File: src/rtl/serial_and_reducer.sv
// ----------------------------------------------------------------------------
// serial_and_reducer
//
// Word-serial AND reduction. Operand words arrive one per cycle on a
// valid/ready stream and are AND-accumulated. After NUM_OPERANDS accepted
// words, one result is offered on a valid/ready output stream.
//
// The result q has the same format as the parallel 8-operand block:
// the upper WIDTH-1 bits are zero, and bit 0 is the AND of every bit of
// every word in the group.
//
// Ports
//   clk        in   1       rising-edge clock
//   rst_n      in   1       asynchronous active-low reset
//   clear      in   1       synchronous abort of partial group and pending result
//   in_valid   in   1       in_data is valid
//   in_ready   out  1       a word can be accepted this cycle (combinational)
//   in_data    in   WIDTH   operand word
//   out_valid  out  1       q holds a completed result
//   out_ready  in   1       consumer takes q this cycle
//   q          out  WIDTH   {WIDTH-1 zeros, AND of the whole group}
//   op_count   out  CNT_W   words accepted so far in the current group
//   acc_zero   out  1       some accumulator bit of the current group is 0
// ----------------------------------------------------------------------------
module serial_and_reducer #(
    parameter  int WIDTH        = 8,
    parameter  int NUM_OPERANDS = 8,
    localparam int CNT_W        = (NUM_OPERANDS > 1) ? $clog2(NUM_OPERANDS) : 1
) (
    input  logic             clk,
    input  logic             rst_n,
    input  logic             clear,
    input  logic             in_valid,
    output logic             in_ready,
    input  logic [WIDTH-1:0] in_data,
    output logic             out_valid,
    input  logic             out_ready,
    output logic [WIDTH-1:0] q,
    output logic [CNT_W-1:0] op_count,
    output logic             acc_zero
);

    typedef enum logic [0:0] {
        ST_ACCUM = 1'b0,
        ST_HOLD  = 1'b1
    } state_e;

    localparam logic [WIDTH-1:0] ACC_ONES  = {WIDTH{1'b1}};
    localparam logic [WIDTH-1:0] RES_ZERO  = {WIDTH{1'b0}};
    localparam logic [CNT_W-1:0] CNT_ZERO  = {CNT_W{1'b0}};
    localparam logic [CNT_W-1:0] CNT_ONE   = CNT_W'(1);
    localparam logic [CNT_W-1:0] CNT_LAST  = CNT_W'(NUM_OPERANDS - 1);

    // Final fold of the last word into the accumulator, packed into q's format.
    function automatic logic [WIDTH-1:0] fold_result(
        input logic [WIDTH-1:0] acc,
        input logic [WIDTH-1:0] word
    );
        return {{(WIDTH-1){1'b0}}, &(acc & word)};
    endfunction

    state_e           state_q,     state_d;
    logic [WIDTH-1:0] acc_q,       acc_d;
    logic [CNT_W-1:0] cnt_q,       cnt_d;
    logic [WIDTH-1:0] result_q,    result_d;
    logic             out_valid_q, out_valid_d;
    logic             acc_zero_q,  acc_zero_d;
    logic             in_ready_s;
    logic             accept_s;

    // Input readiness: only while collecting, and never during an abort.
    always_comb begin
        in_ready_s = (state_q == ST_ACCUM) && !clear;
        accept_s   = in_valid && in_ready_s;
    end

    // Next-state computation; clear overrides every handshake.
    always_comb begin
        state_d     = state_q;
        acc_d       = acc_q;
        cnt_d       = cnt_q;
        result_d    = result_q;
        out_valid_d = out_valid_q;
        if (clear) begin
            state_d     = ST_ACCUM;
            acc_d       = ACC_ONES;
            cnt_d       = CNT_ZERO;
            result_d    = RES_ZERO;
            out_valid_d = 1'b0;
        end else begin
            case (state_q)
                ST_ACCUM: begin
                    // in_data is only looked at on an accept, so an X word
                    // presented without in_valid cannot disturb the state.
                    if (accept_s) begin
                        if (cnt_q == CNT_LAST) begin
                            result_d    = fold_result(acc_q, in_data);
                            out_valid_d = 1'b1;
                            cnt_d       = CNT_ZERO;
                            acc_d       = ACC_ONES;
                            state_d     = ST_HOLD;
                        end else begin
                            acc_d = acc_q & in_data;
                            cnt_d = cnt_q + CNT_ONE;
                        end
                    end else begin
                        acc_d = acc_q;
                    end
                end
                ST_HOLD: begin
                    // q stays as-is after the handshake; only reset/clear zero it.
                    if (out_ready) begin
                        out_valid_d = 1'b0;
                        state_d     = ST_ACCUM;
                    end else begin
                        out_valid_d = 1'b1;
                    end
                end
                default: begin
                    state_d     = ST_ACCUM;
                    acc_d       = ACC_ONES;
                    cnt_d       = CNT_ZERO;
                    out_valid_d = 1'b0;
                end
            endcase
        end
        // Tracks the accumulator it is registered alongside, so it falls back
        // to 0 whenever the accumulator is reloaded with all ones.
        acc_zero_d = ~&acc_d;
    end

    // State and output registers.
    always_ff @(posedge clk or negedge rst_n) begin
        if (!rst_n) begin
            state_q     <= ST_ACCUM;
            acc_q       <= ACC_ONES;
            cnt_q       <= CNT_ZERO;
            result_q    <= RES_ZERO;
            out_valid_q <= 1'b0;
            acc_zero_q  <= 1'b0;
        end else begin
            state_q     <= state_d;
            acc_q       <= acc_d;
            cnt_q       <= cnt_d;
            result_q    <= result_d;
            out_valid_q <= out_valid_d;
            acc_zero_q  <= acc_zero_d;
        end
    end

    assign in_ready  = in_ready_s;
    assign out_valid = out_valid_q;
    assign q         = result_q;
    assign op_count  = cnt_q;
    assign acc_zero  = acc_zero_q;

endmodule

File: config.mk
export PLATFORM = ihp-sg13g2
export DESIGN_NAME = serial_and_reducer
export DESIGN_NICKNAME = d
export VERILOG_FILES = /design/src/rtl/serial_and_reducer.sv
export SDC_FILE = /design/constraint.sdc
export NUM_CORES = 1
export LEC_CHECK = 0
export ABC_CLOCK_PERIOD_IN_PS = 1300
export BUFFER_PORTS_ARGS = -buffer_cell sg13g2_buf_2
export CORE_AREA = 20 20 83 86
export DETAILED_ROUTE_END_ITERATION = 6
export DIE_AREA = 0 0 103 106
export GPL_TIMING_DRIVEN = 0
export PLACE_DENSITY = 0.57
export SYNTH_ARGS = -nofsm -noshare
export SYNTH_HDL_FRONTEND = slang
export SYNTH_SLANG_ARGS = --single-unit
File: constraint.sdc
create_clock -name clk -period 1.3 [get_ports clk]
set_input_delay 0.065 -clock clk [delete_from_list [all_inputs] [get_ports clk]]
set_output_delay 0.065 -clock clk [all_outputs]
set_load 0.1 [all_outputs]
File: ihp-sg13g2_excerpts/config.mk
# Excerpt of ihp-sg13g2/config.mk
# A value set with ?= is a default, which the design's own settings replace.
export DONT_USE_CELLS += \
sg13g2_lgcp_1 \
sg13g2_sighold \
sg13g2_slgcp_1 \
sg13g2_dfrbp_2
export CORE_MARGIN ?= 17.5
export PLACE_DENSITY ?= 0.65
export MIN_ROUTING_LAYER    ?= Metal2
export MAX_ROUTING_LAYER    ?= Metal5
File: ihp-sg13g2_excerpts/tech.lef
# Excerpt of ihp-sg13g2/lef/sg13g2_tech.lef
LAYER Metal2
  TYPE ROUTING ;
  DIRECTION VERTICAL ;
  PITCH 0.48 ;
  WIDTH 0.20 ;
END Metal2
LAYER Metal3
  TYPE ROUTING ;
  DIRECTION HORIZONTAL ;
  PITCH 0.42 ;
  WIDTH 0.20 ;
END Metal3
LAYER Metal4
  TYPE ROUTING ;
  DIRECTION VERTICAL ;
  PITCH 0.48 ;
  WIDTH 0.20 ;
END Metal4
LAYER Metal5
  TYPE ROUTING ;
  DIRECTION HORIZONTAL ;
  PITCH 0.42 ;
  WIDTH 0.20 ;
END Metal5
# Excerpt of ihp-sg13g2/lef/sg13g2_stdcell.lef
SITE CoreSite
  CLASS CORE ;
  SIZE 0.48 BY 3.78 ;
END CoreSite
File: ihp-sg13g2_excerpts/setRC.tcl
# Excerpt of ihp-sg13g2/setRC.tcl
# Resistance in kohm and capacitance in pF, per um of wire. Final timing uses extracted values instead.
set_layer_rc -layer Metal2 -resistance 2.53519E-03 -capacitance 1.69121E-04
set_layer_rc -layer Metal3 -resistance 1.54329E-03 -capacitance 1.82832E-04
set_layer_rc -layer Metal4 -resistance 6.31424E-04 -capacitance 1.66454E-04
set_layer_rc -layer Metal5 -resistance 6.84051E-04 -capacitance 8.57431E-05
set_wire_rc -signal -resistance 2.07259E-03 -capacitance 1.73072E-04
set_wire_rc -clock -resistance 2.48603E-03 -capacitance 1.44812E-04
File: ihp-sg13g2_excerpts/cells.lib
/* Parts of the Liberty data used for synthesis and timing (excerpt, values as in the source).
   Cells: for some kinds of gate, the type with the most total area after synthesis of run 1. Some
   cells of the worst setup path after layout of run 1 are included. Delay tables are given for some
   arcs of that path. Everything else is left out. */
/* ihp-sg13g2/lib/sg13g2_stdcell_typ_1p20V_25C.lib */
library (sg13g2_stdcell_typ_1p20V_25C) {
  delay_model : table_lookup;
  capacitive_load_unit (1,pf);
  leakage_power_unit : "1pW";
  time_unit : "1ns";
  voltage_unit : "1V";
  nom_temperature : 25;
  nom_voltage : 1.2;
  operating_conditions (sg13g2_stdcell_typ_1p20V_25C) {
    process : 1;
    temperature : 25;
    voltage : 1.2;
  }
  lu_table_template (TIMING_DELAY_7x7ds1) {
    variable_1 : input_net_transition;
    variable_2 : total_output_net_capacitance;
  }
  cell (sg13g2_a21oi_1) {
    area : 9.072;
    cell_leakage_power : 114.477;
    pin (Y) {
      direction : "output";
      function : "!((A1*A2)+B1)";
      max_capacitance : 0.3;
    }
    pin (A1) {
      direction : "input";
      capacitance : 0.00301392;
      rise_capacitance : 0.00298592;
      fall_capacitance : 0.00304192;
    }
    pin (A2) {
      direction : "input";
      capacitance : 0.00304949;
      rise_capacitance : 0.00309582;
      fall_capacitance : 0.00300316;
    }
    pin (B1) {
      direction : "input";
      capacitance : 0.00287829;
      rise_capacitance : 0.0029488;
      fall_capacitance : 0.00280779;
    }
  }
  cell (sg13g2_buf_1) {
    area : 7.2576;
    cell_leakage_power : 110.317;
    pin (X) {
      direction : "output";
      function : "A";
      max_capacitance : 0.3;
      timing () {
        related_pin : "A";
        timing_sense : positive_unate;
        timing_type : combinational;
        cell_rise (TIMING_DELAY_7x7ds1) {
          index_1 ("0.0186, 0.0966, 0.174, 0.3294, 0.6408, 1.263, 2.5074");
          index_2 ("0.001, 0.0234, 0.039, 0.0648, 0.108, 0.18, 0.3");
          values ( \
            "0.0497009, 0.115315, 0.158891, 0.230819, 0.350969, 0.551218, 0.884669", \
            "0.0829743, 0.149228, 0.192875, 0.26469, 0.385024, 0.585176, 0.91895", \
            "0.103788, 0.170779, 0.214343, 0.286279, 0.406452, 0.606907, 0.940268", \
            "0.132908, 0.202704, 0.246186, 0.317797, 0.437829, 0.63809, 0.971759", \
            "0.172056, 0.249008, 0.292117, 0.363637, 0.483223, 0.683356, 1.01661", \
            "0.224761, 0.315172, 0.358203, 0.429152, 0.5489, 0.747993, 1.08054", \
            "0.295565, 0.406667, 0.45348, 0.525325, 0.64542, 0.845755, 1.1786" \
          );
        }
      }
    }
    pin (A) {
      direction : "input";
      capacitance : 0.00226339;
      rise_capacitance : 0.00229273;
      fall_capacitance : 0.00223405;
    }
  }
  cell (sg13g2_dfrbpq_1) {
    area : 48.9888;
    cell_leakage_power : 510.516;
    pin (Q) {
      direction : "output";
      function : "IQ";
      max_capacitance : 0.3;
      timing () {
        related_pin : "CLK";
        timing_sense : non_unate;
        timing_type : rising_edge;
        cell_fall (TIMING_DELAY_7x7ds1) {
          index_1 ("0.0186, 0.0966, 0.174, 0.3294, 0.6408, 1.263, 2.5074");
          index_2 ("0.001, 0.0234, 0.039, 0.0648, 0.108, 0.18, 0.3");
          values ( \
            "0.154285, 0.209118, 0.243731, 0.300859, 0.396453, 0.555453, 0.820278", \
            "0.191894, 0.246853, 0.281603, 0.338701, 0.434144, 0.593605, 0.857955", \
            "0.217177, 0.272107, 0.306819, 0.363899, 0.459339, 0.618299, 0.883161", \
            "0.253708, 0.308658, 0.343414, 0.400468, 0.495945, 0.654813, 0.919667", \
            "0.304544, 0.359502, 0.394272, 0.451322, 0.546755, 0.705678, 0.97054", \
            "0.373717, 0.428682, 0.463415, 0.520528, 0.615938, 0.774976, 1.03977", \
            "0.460282, 0.51517, 0.549932, 0.607023, 0.702482, 0.861511, 1.12629" \
          );
        }
      }
    }
    pin (CLK) {
      direction : "input";
      capacitance : 0.00276968;
      rise_capacitance : 0.00296935;
      fall_capacitance : 0.00253673;
    }
    pin (D) {
      direction : "input";
      capacitance : 0.00141962;
      rise_capacitance : 0.00140953;
      fall_capacitance : 0.00142972;
    }
    pin (RESET_B) {
      direction : "input";
      capacitance : 0.00508666;
      rise_capacitance : 0.00509659;
      fall_capacitance : 0.00507838;
    }
    ff (IQ,IQN) {
      clear : "RESET_B'";
      clocked_on : "CLK";
      next_state : "D";
    }
  }
  cell (sg13g2_inv_1) {
    area : 5.4432;
    cell_leakage_power : 63.0032;
    pin (Y) {
      direction : "output";
      function : "!(A)";
      max_capacitance : 0.3;
    }
    pin (A) {
      direction : "input";
      capacitance : 0.00286745;
      rise_capacitance : 0.0029192;
      fall_capacitance : 0.00281571;
    }
  }
  cell (sg13g2_nor2_1) {
    area : 7.2576;
    cell_leakage_power : 82.9235;
    pin (Y) {
      direction : "output";
      function : "!(A+B)";
      max_capacitance : 0.3;
    }
    pin (A) {
      direction : "input";
      capacitance : 0.00304068;
      rise_capacitance : 0.00301218;
      fall_capacitance : 0.00306918;
    }
    pin (B) {
      direction : "input";
      capacitance : 0.00291906;
      rise_capacitance : 0.00299277;
      fall_capacitance : 0.00284534;
    }
  }
}
# Word level (Yosys, flattened, before mapping)
# Index checks and enable logic that the tools add are counted.
[word_totals]
register_bits = 22
output_inout_bits = 14
wordCells = 45
[classes]
addsub = 1
n_eq_ne = 4
mux = 21
bitwise_logic = 2
n_reduce_logical = 11
[op_table]
columns = ["op", "n"]
rows = [
  ["$mux W8", 8],
  ["$reduce_and A8 Y1", 2],
  ["$mux W3", 4],
  ["$and A8 B8 Y8", 1],
  ["$mux W1", 7],
  ["$pmux W1 S2", 2],
  ["$reduce_and A2 Y1", 2],
  ["$reduce_bool A2 Y1", 2],
  ["$add A3 B1 Y3 const B", 1],
  ["$eq A3 B3 Y1 const B", 1],
  ["$ne A3 B2 Y1 const B", 1],
  ["$ne A3 B3 Y1 const B", 1],
  ["$reduce_and A3 Y1", 1],
  ["$logic_and A1 B1 Y1", 2],
  ["$logic_not A1 Y1", 2],
  ["$ne A2 B2 Y1 const B", 1],
  ["$not A1 Y1", 1],
]

# Logic depth before layout (Yosys ltp)
# Gate-level depths: netlist of run 1.
[depth]
word_depth = 8
mapped_depth = 5
depth_no_buf = 4

# Worst setup path before layout of run 1
# No wires, ideal clock.
[synth_path]
path_kind = "register to register"
from = "register cnt_q[1], in the netlist op_count[1]"
to = "register acc_zero_q, in the netlist acc_zero"
arrival_time_ns = 0.947
required_time_ns = 1.175
path_slack_ns = 0.228
stages_incl_launch_ff = 5
synth_period_minus_slack_ns = 1.072
path_cell_list = "dfrbpq_1 nand3_1 o21ai_1 buf_1 nor3_1"
[synth_via]
elab_chain_cells = 7
[synth_rtl]
columns = ["element", "line", "rtl"]
rows = [
  ["start: declaration", "64", "logic [CNT_W-1:0] cnt_q, cnt_d;"],
  ["start signal: assignment", "144", "cnt_q <= cnt_d;"],
  ["$eq A3 B3 Y1", "96", "if (cnt_q == CNT_LAST) begin"],
  ["$mux W8", "96", ""],
  ["$mux W8", "95", "if (accept_s) begin"],
  ["$mux W8", "91", "case (state_q)"],
  ["$mux W8", "84", "if (clear) begin"],
  ["$reduce_and A8 Y1", "129", "acc_zero_d = ~&acc_d;"],
  ["$logic_not A1 Y1", "129", ""],
  ["named net acc_zero_d", "67", "logic acc_zero_q, acc_zero_d;"],
  ["end signal: assignment", "147", "acc_zero_q <= acc_zero_d;"],
  ["end: declaration", "67", ""],
]
# The timed path passes the listed nets, and every way through them passes these cells.
# A chain may end at the register's enable or synchronous reset.

# Final worst setup path of run 1
[layout_path]
from = "register state_q"
to = "register acc_q[4]"
[layout_via]
elab_chain_cells = 6
[layout_rtl]
columns = ["element", "line", "rtl"]
rows = [
  ["start: declaration", "62", "state_e state_q, state_d;"],
  ["start signal: assignment", "142", "state_q <= state_d;"],
  ["$not A1 Y1", "-", ""],
  ["$logic_and A1 B1 Y1", "73", "in_ready_s = (state_q == ST_ACCUM) && !clear;"],
  ["$logic_and A1 B1 Y1", "74", "accept_s = in_valid && in_ready_s;"],
  ["$mux W8", "95", ""],
  ["$mux W8 (*)", "91", ""],
  ["$mux W8 (*)", "84", ""],
  ["end signal: assignment", "136", "acc_q <= ACC_ONES;"],
  ["end signal: assignment", "143", "acc_q <= acc_d;"],
  ["end: declaration", "63", "logic [WIDTH-1:0] acc_q, acc_d;"],
]
# Every way passes the cells marked *; elsewhere a longest branch is shown, timed or not.

# Use of the excerpt's cells after synthesis of run 1
[synth_cell_usage]
columns = ["cell", "n", "total_area_um2"]
rows = [
  ["dfrbpq_1", 15, 734.8],
  ["nor2_1", 13, 94.3],
  ["a21oi_1", 8, 72.6],
  ["inv_1", 11, 59.9],
  ["buf_1", 8, 58.1],
  ["types not in the excerpt (15)", 26, 277.6],
  ["all cells", 81, 1297.3],
]

# Worst setup path after layout of run 1, arc by arc
# With extracted wires. A load is pins plus wire; the timer also models wire resistance, so a delay can differ from the table's value at that load.
[layout_launch]
path_kind = "register to register"
launch_clock_arrival_ns = 0.1729
[layout_path_arcs]
columns = ["cell", "pins", "edge_in_out", "input_wire_delay_ns", "in_slew_ns", "fanout", "load_cap_pF", "arc_delay_ns"]
rows = [
  ["dfrbpq_1", "CLK to Q", "rise to fall", 0.0000, 0.0433, 4, 0.0154, 0.2014],
  ["nand2b_2", "A_N to Y", "fall to fall", 0.0002, 0.0554, 5, 0.0272, 0.1616],
  ["o21ai_1", "A1 to Y", "fall to rise", 0.0003, 0.0923, 1, 0.0060, 0.1293],
  ["buf_1", "A to X", "rise to rise", 0.0001, 0.1007, 2, 0.0063, 0.0997],
  ["buf_1", "A to X", "rise to rise", 0.0000, 0.0373, 8, 0.0340, 0.1529],
  ["nor2_1", "A to Y", "rise to fall", 0.0002, 0.1441, 1, 0.0034, 0.0696],
]
[layout_capture]
arrival_time_ns = 0.9882
required_time_ns = 1.3563
path_slack_ns = 0.3681

==> results of run 1 <==
report_power, final:
| group | internal, µW | switching (µW) |
|---|---|---|
| combinational | 34.6 | 112 |
| sequential | 647 | 6.81 |
| clock | 78.1 | 97.5 |
kinds of logic (layout without fill, tap and decap cells):
kind of cell	count (synthesis)	count (layout)	synth area share
other	1	7	0.005594
DFF	15	15	0.5664
buffers and inverters	20	49	0.09790
xor gates and xnor gates	3	3	0.03357
muxes	1	1	0.01399
and+or+nand+nor	30	30	0.2056
AOI/OAI and AO/OA	11	11	0.07692
final timing paths:
| path | start | slack, ns | depth (start not counted) | endpoint |
|---|---|---|---|---|
| setup / recovery | state_q | 0.37 | 5 | acc_q[4] |
| setup reg to reg | state_q | 0.37 | 5 | acc_q[4] |
| hold / removal | clear | 0.05 | 2 | out_valid |
| max in group asynchronous | rst_n | 0.97 | 2 | acc_q[5] |
| hold reg to reg | acc_q[7] | 0.29 | 2 | acc_q[7] |
| min in group asynchronous | rst_n | 0.28 | 2 | op_count[1] |
cells in the final DEF (no fill, tap or decap), drive strengths merged:
master  netlist  final
buf           9     37
dfrbpq       15     15
nor2         14     14
inv          11     12
a21oi         8      8
tielo         1      7
nor3          4      4
nand2b        4      4
o21ai         3      3
xnor2         3      3
nor4          2      2
nand4         2      2
nand3         1      1
nand2         1      1
nor2b         1      1
mux2          1      1
and2          1      1
synth_stat cells, types with 2 or more instances:
| master | instances | area [µm²] |
|---|---|---|
| nand2b_2 | 2 | 29.03 |
| o21ai_1 | 3 | 27.22 |
| a21oi_1 | 8 | 72.58 |
| nand2b_1 | 2 | 18.14 |
| buf_1 | 8 | 58.06 |
| xnor2_1 | 3 | 43.55 |
| inv_1 | 11 | 59.88 |
| nor3_1 | 4 | 36.29 |
| dfrbpq_1 | 15 | 734.8 |
| nand4_1 | 2 | 21.77 |
| nor4_1 | 2 | 21.77 |
| nor2_1 | 13 | 94.35 |
flip-flops by register name (all words and copies together) (netlist names):
register / flops
acc_q: 8
acc_zero: 1
op_count: 3
out_valid: 1
q: 1
state_q: 1
stage by stage:
stage                     power (µW)  utilization  setup slack [ns]  instance area [µm²]
after detailed placement       808.3       0.4082            0.3847                 1540
after global placement         803.4       0.3986            0.4039                 1504
final                          976.1       0.4216            0.3681                 1591
after floorplan                770.4            -            0.2284                 1341
after CTS                      979.3       0.4216            0.3718                 1591
after global routing            1006       0.4216            0.2953                 1591
cell type report:
| class | count | area [µm²] | share of cell area |
|---|---|---|---|
| flip-flops and latches | 15 | 734.8 | 0.4618 |
| multi-input cells | 45 | 428.2 | 0.2691 |
| repair buffers | 23 | 199.6 | 0.1254 |
| plain buffers | 9 | 67.13 | 0.04219 |
| inverters | 11 | 59.88 | 0.03763 |
| tie cells | 7 | 50.80 | 0.03193 |
| clock buffers | 5 | 45.36 | 0.02851 |
| clock inverters | 1 | 5.443 | 0.003421 |
routing by layer:
layer / vias up / routed length [µm]
Metal1: 325 / -
Metal2: 233 / 1619
Metal3: 0 / 778
Metal4: 0 / 0
Metal5: - / 0
critical path, stage by stage (launching register included):
cell      delay, ns
dfrbpq_1       0.20
nand2b_2       0.16
o21ai_1        0.13
buf_1          0.10
buf_1          0.15
nor2_1         0.07
==> results.cfg, run 1 <==
[run_status]
outcome = complete, no violations

[drt]
wl_per_cell_um = 20.66
drc = 0
drt_iter0_markers = 11
wirelength_um = 2397
drtPass1Iterations = 3
ant_nets = 0
detailroute.via_count = 558
vias_per_cell = 4.810

[sta]
fin_crit_ns = 0.9319
rsz0062_at_grt = false
slew_headroom = 0.9108
fmax_mhz = 1073
period_share = 0.7168
fin_worst_skew_ns = 0.006366
whs_ns = 0.04824
fin_tns_setup_ns = 0
setup_viol = 0
drv_fanout = 0
slew_violations = 0
hold_viol_final = 0
worst_pin_slew_ns = 0.2237

[finish]
nets = 130
fillers = 252
area_growth_pct = 22.66
drive_above_1_share = 0.2328
layout.cells.non_filler = 116
antennaDiodeCount = 0

[power_and_ir_drop]
power_density_nw_per_um2 = 613.4
vdd_drop_max_mv = 2.522
p_leak_uw = 0.1391

[grt]
grt_max_degree = 9
use_metal4 = 0
grt.busiest_layer = Metal2
metal3_usage = 0.03851
gr-total-overflow = 0
grt_use_metal2 = 0.1011
grt_pass1_wl_um = 3700
antenna_found_initial = 0
grt.total_usage = 0.03246
grt_pass1_vias = 578

[critical_path]
cp-end-kind = flop
cp_data_required_time_ns = 1.36
arrival_ns = 0.99
start_kind = flop
worstSetupPathType = flop to flop
cp_max_fo = 8

[min_path]
min_path_type = input port to flop

[cts]
clk_pin_slew_ns = 0.04
insertion_delay_ns = 0.18
cts_max_level = 2
cts_buffers = 5
post-cts-setup-buffers = 0
holdBufCountCts = 0
cts.path.max_buffers = 2
cts_root_buf = buf_2
numClockSinks = 15
post_cts_resized = 0
cts_tree = built

[floorplanning]
dieArea_um2 = 10920
rows = 16
die_w_um = 103
initial_core_util = 0.3438
tap_cells = 0
fp.coreArea_um2 = 3774
io_pins = 27
fp.dieH_um = 106

[synthesis]
syn_avg_cell_area_um2 = 16.02
ys_seq_area_frac = 0.5664
ys_types = 20
syn_inst = 81
synth_warnings = 1
synth_seq_cells = 15
synthFlopType = dfrbpq_1
syn_area_um2 = 1297

[place]
io_buffers = 18
place_congestion = 0.4796
place_hpwl_um = 2004
placed_cells = 110

[job]
maxCapViolCount = 0
Note: power is estimated with default switching activity, not from simulation.
==> run 2: changes to the inputs <==
--- a/config.mk
+++ b/config.mk
@@ -5,13 +5,13 @@
 export SDC_FILE = /design/constraint.sdc
 export NUM_CORES = 1
 export LEC_CHECK = 0
-export ABC_CLOCK_PERIOD_IN_PS = 1300
+export ABC_CLOCK_PERIOD_IN_PS = 800
 export BUFFER_PORTS_ARGS = -buffer_cell sg13g2_buf_2
 export CORE_AREA = 20 20 83 86
 export DETAILED_ROUTE_END_ITERATION = 6
 export DIE_AREA = 0 0 103 106
 export GPL_TIMING_DRIVEN = 0
-export PLACE_DENSITY = 0.57
+export PLACE_DENSITY = 0.59
 export SYNTH_ARGS = -nofsm -noshare
 export SYNTH_HDL_FRONTEND = slang
 export SYNTH_SLANG_ARGS = --single-unit
==> constraint.sdc (replaced) <==
create_clock -name clk -period 0.8 [get_ports clk]
set_input_delay 0.04 -clock clk [delete_from_list [all_inputs] [get_ports clk]]
set_output_delay 0.04 -clock clk [all_outputs]
set_load 0.1 [all_outputs]
==> run 2 against run 1 <==
  * Combinational power increased by 91%
  * Via count up 3.0%
  * Die area unchanged
  * Cell count rose by 7.8%
  * The run now ends with setup timing unresolved
  * Highest routed layer is now Metal4
  * Clock skew grew 0.0014 ns
  * Non-clock buffer count increased by 7
  * First-iteration DRC count grew to 2.7 times the previous value
  * Global-route usage rose by 0.16 points
  * Fmax increased by 13%
==> results.cfg, run 2 (synthesis results as in run 1) <==
[run_status]
outcome = finished, violations left
violations = setup timing

[place]
place_congestion = 0.4772
placed_cells = 110
place_hpwl_um = 1883
placed_area_um2 = 1551
io_buffers = 18

[drt]
vias_per_cell = 4.600
drtPass1Iterations = 4
wl_per_cell_um = 20.07
wirelength_um = 2509
drt_iter0_markers = 30
drc = 0
ant_nets = 0
detailroute.via_count = 575

[grt]
grt_pass1_vias = 614
antenna_found_initial = 0
gr-total-overflow = 0
grt_max_degree = 9
grt.total_usage = 0.03410
grt_pass1_wl_um = 3852

[min_path]
whs_path_depth = 2
min_path_type = input port to flop
holdPathEnd = out_valid
worstHoldStart = clear

[sta]
slew_headroom = 0.9022
fin_worst_skew_ns = 0.007739
slew_violations = 0
fmax_mhz = 1213
setup_slack_ns = -0.02442
hold_viol_final = 0
fin_crit_ns = 0.8244
period_share = 1.031
worst_pin_slew_ns = 0.2453
setup_viol = 1
drv_fanout = 0
rsz0062_at_grt = true

[finish]
final_common_cell = buf_2
largest_reg_flops = 8
drive_above_1_share = 0.3840
area_growth_pct = 36.22
nets = 137
final_cell_mix = 26 x buf_2, 17 x buf_1, 11 x inv_1, 11 x nor2_1, 8 x dfrbpq_1
antennaDiodeCount = 0
largest_register = acc_q
design_area_um2 = 1767
layout.cells.non_filler = 125

[critical_path]
cp_top_family = simple AND/OR/NAND/NOR gates
rrSetupSlack_ns = -0.02
crit_chain = nor4_2 > nand2_2 > buf_1 > buf_2 > nor2_2 > nor3_1
slowest_delay_ns = 0.20
cp_data_required_time_ns = 0.86
start_kind = flop
worstSetupPathType = flop to flop
r2r-start = acc_q[4]
reg2reg_depth = 6
cp-end-kind = flop
r2r-end = acc_zero
arrival_ns = 0.88
slowest_stage = dfrbpq_2
cp_max_fo = 2
crit_buf_inv = 2

[cts]
holdBufCountCts = 0
cts.path.max_buffers = 2
numClockSinks = 15
insertion_delay_ns = 0.17
cts_root_buf = buf_2
cts_max_level = 2
cts_buffers = 5
clk_pin_slew_ns = 0.05
cts_tree = built

[power_and_ir_drop]
power.total_uw = 1664
power_density_nw_per_um2 = 941.7
p_leak_uw = 0.1338
vdd_drop_max_mv = 4.923

[floorplanning]
fp.coreArea_um2 = 3774
io_pins = 27
dieArea_um2 = 10920
rows = 16
initial_core_util = 0.3438
die_w_um = 103
fp.dieH_um = 106
tap_cells = 0

[job]
maxCapViolCount = 0
==> run 2: cell count changes in the layout (fill, tap and decap cells not counted), sizes merged <==
cell,before,now
buf,37,46
==> run 2: final cells by class <==
cell class                      instances  area, µm²
Fill cell                             232       2007
Sequential cell                        15      747.5
Multi-Input combinational cell         45      480.8
Timing Repair Buffer                   30      292.1
Buffer                                  9      68.95
Inverter                               11      61.69
Clock buffer                            7      59.88
Tie cell                                7      50.80
Clock inverter                          1      5.443
==> run 2: worst max-delay path by stage <==
| stage | slack [ns] | cells past startpoint | to | startpoint |
|---|---|---|---|---|
| global placement | -0.1 | 4 | q[0] | state_q |
| global route | -0.06 | 6 | acc_zero | acc_q[4] |
| detailed placement | -0.11 | 5 | acc_q[2] | state_q |
| floorplan | -0.06 | 3 | q[0] | op_count[2] |
| finish | -0.02 | 6 | acc_zero | acc_q[4] |
| CTS | -0.002 | 5 | op_count[2] | state_q |
==> run 2: metal layers <==
metal	track usage	wire length, µm	vias up
Metal1	-	-	341
Metal3	0.04345	848	4
Metal4	0	9	0
Metal2	0.1021	1651	230
Metal5	0	0	-
==> run 2: repair_timing <==
item                                    in CTS  in global routing
endpoints found under the setup margin      10                 12
gates resized for setup                      8                 11
setup buffers                                3                  4
pin swaps                                    2                  5
gates cloned                                 0                  0
==> run 2: report_power, final <==
part           internal [µW]  switching, µW
combinational           82.4            199
sequential              1060           12.9
clock                    155            160
==> run 2: metrics by stage <==
stage | TNS (ns) | worst slack (ns) | hold WS [ns] | utilization
floorplan | -0.4275 | -0.05882 | 0.1370 | -
global placement | -0.3825 | -0.09719 | 0.2498 | 0.4014
detailed placement | -0.9651 | -0.1071 | 0.2018 | 0.4111
CTS | -0.002493 | -0.002493 | 0.02475 | 0.4486
global route | -0.1826 | -0.05806 | 0.02192 | 0.4683
finish | -0.02442 | -0.02442 | 0.02710 | 0.4683
==> run 3: changes to the inputs <==
--- a/config.mk
+++ b/config.mk
@@ -5,13 +5,14 @@
 export SDC_FILE = /design/constraint.sdc
 export NUM_CORES = 1
 export LEC_CHECK = 0
-export ABC_CLOCK_PERIOD_IN_PS = 800
+export ABC_CLOCK_PERIOD_IN_PS = 870
 export BUFFER_PORTS_ARGS = -buffer_cell sg13g2_buf_2
 export CORE_AREA = 20 20 83 86
 export DETAILED_ROUTE_END_ITERATION = 6
 export DIE_AREA = 0 0 103 106
 export GPL_TIMING_DRIVEN = 0
-export PLACE_DENSITY = 0.59
+export PLACE_DENSITY = 0.57
+export REMOVE_ABC_BUFFERS = 1
 export SYNTH_ARGS = -nofsm -noshare
 export SYNTH_HDL_FRONTEND = slang
 export SYNTH_SLANG_ARGS = --single-unit
==> constraint.sdc (replaced) <==
create_clock -name clk -period 0.87 [get_ports clk]
set_input_delay 0.0435 -clock clk [delete_from_list [all_inputs] [get_ports clk]]
set_output_delay 0.0435 -clock clk [all_outputs]
set_load 0.1 [all_outputs]
==> run 3 against run 2 <==
  * The flow now finishes without violations
  * Register-to-register slack better by 0.05 ns
  * Sequential power shrank 9%
  * Die area unchanged
  * Critical path depth is 1 lower
  * Worst hold slack better by 0.050 ns
  * Global-route usage is the same
  * Critical path type unchanged
  * Critical endpoint is now op_count[1]
  * Largest cell class unchanged
  * Largest power group unchanged
==> results.cfg, run 3 (synthesis results as in run 1) <==
[run_status]
outcome = complete, no violations

[critical_path]
arrival_ns = 0.91
slowest_delay_ns = 0.20
cp_data_required_time_ns = 0.94
worstSetupPathType = flop to flop
slowest_stage = dfrbpq_1
cp_top_family = simple AND/OR/NAND/NOR gates
rrSetupSlack_ns = 0.03
r2r-end = op_count[1]
reg2reg_depth = 5
start_kind = flop
cp_max_fo = 4
r2r-start = state_q
crit_cells = 5
cp-end-kind = flop
crit_chain = nand2b_2 > buf_1 > nor3_1 > xnor2_1 > nor2_1
crit_buf_inv = 1

[sta]
hold_viol_final = 0
fin_crit_ns = 0.8408
slew_violations = 0
setup_viol = 0
fmax_mhz = 1189
slew_headroom = 0.9116
period_share = 0.9665
fin_tns_setup_ns = 0
rsz0062_at_grt = true
drv_fanout = 0
worst_pin_slew_ns = 0.2218
fin_worst_skew_ns = 0.006862

[finish]
drive_above_1_share = 0.2727
largest_register = acc_q
antennaDiodeCount = 0
area_growth_pct = 21.68
final_common_cell = buf_2
largest_reg_flops = 8
nets = 124
final_cell_mix = 24 x buf_2, 15 x dfrbpq_1, 13 x nor2_1

[floorplanning]
fp.dieH_um = 106
dieArea_um2 = 10920
fp.coreArea_um2 = 3774
io_pins = 27
tap_cells = 0
die_w_um = 103
initial_core_util = 0.3438
rows = 16

[drt]
drc = 0
vias_per_cell = 4.645
detailroute.via_count = 511
metal2Wirelength_um = 1729
drt_iter0_markers = 23
dr_wl_metal3_um = 772
wl_per_cell_um = 22.77
metal4_length_um = 3
drtPass1Iterations = 2
wirelength_um = 2505
ant_nets = 0

[power_and_ir_drop]
p_leak_uw = 0.1393
power.total_uw = 1467
p_switching_uw = 329.5
power_density_nw_per_um2 = 929.2
sw_frac_of_total = 0.2247
p_comb_frac = 0.151
vdd_drop_max_mv = 3.922
clkPwrFrac = 0.183
pwr-share-seq = 0.665
p_int_uw = 1137

[grt]
grt_pass1_wl_um = 3780
grt_pass1_vias = 571
grt.total_usage = 0.03410
gr-total-overflow = 0
grt_max_degree = 9
antenna_found_initial = 0

[job]
maxCapViolCount = 0

[place]
place_hpwl_um = 1960
place_congestion = 0.4727
io_buffers = 19

[min_path]
worstHoldStart = in_data[6]
min_path_type = input port to flop
holdPathEnd = acc_q[6]
whs_path_depth = 4

[cts]
cts.path.max_buffers = 2
cts_tree = built
numClockSinks = 15
cts_root_buf = buf_2
clk_pin_slew_ns = 0.05
insertion_delay_ns = 0.18
cts_buffers = 5
cts_max_level = 2
holdBufCountCts = 0
run 3: cell count changes in the layout (fill, tap and decap cells not counted), sizes merged:
| cell | delta |
|---|---|
| buf | -15 |
run 3: area by class of cell:
type	count	area, µm²
sequential	15	734.8
inverter	11	59.88
fill	258	2195
multi-input combinational	45	435.5
clock buffer	5	45.36
timing repair buffer	26	246.8
tie	7	50.80
clock inverter	1	5.443
run 3: timing repair:
| action | CTS | global route |
|---|---|---|
| gates resized for setup | 4 | 2 |
| setup endpoints to repair | 10 | 10 |
| setup buffers | 0 | 2 |
| hold endpoints to repair | 0 | 0 |
run 3: worst max path at each step:
stage | startpoint | endpoint
after floorplan | op_count[1] | acc_zero
after detailed placement | state_q | acc_q[3]
after global placement | state_q | acc_zero
final | state_q | op_count[1]
after global routing | state_q | op_count[1]
after CTS | state_q | acc_q[2]
run 3: per-stage QoR:
stage          instances  utilization  setup WS, ns  hold WS (ns)  area (µm²)
2_1_floorplan         78            -       -0.2818       0.09935        1274
5_1_grt              110       0.4183      -0.02110       0.07738        1579
3_5_place_dp         102       0.3928      -0.04044        0.2611        1482
6_report             110       0.4183       0.02918       0.07701        1579
3_3_place_gp          97       0.3832       -0.1054        0.2519        1446
4_1_cts              108       0.4106      0.001367       0.07646        1550
run 3: routing by layer:
metal   vias to the layer above  share of wire  GRT usage
Metal1                      313              -          -
Metal2                      196           0.69     0.1103
Metal3                        2           0.31    0.03752
Metal4                        0         0.0012          0
Metal5                        -              0          0
run 3: worst register-to-register path: stages, from the launching register on:
cell      delay, ns
dfrbpq_1       0.20
nand2b_2       0.14
buf_1          0.10
nor3_1         0.13
xnor2_1        0.12
nor2_1         0.04
run 3: power groups by stage:
stage	clock (µW)	combinational, µW	sequential (µW)
after floorplan	0	110	1030
after global placement	0	205	989
after detailed placement	0	211	989
after CTS	274	215	976
after global routing	306	240	977
final	269	222	976
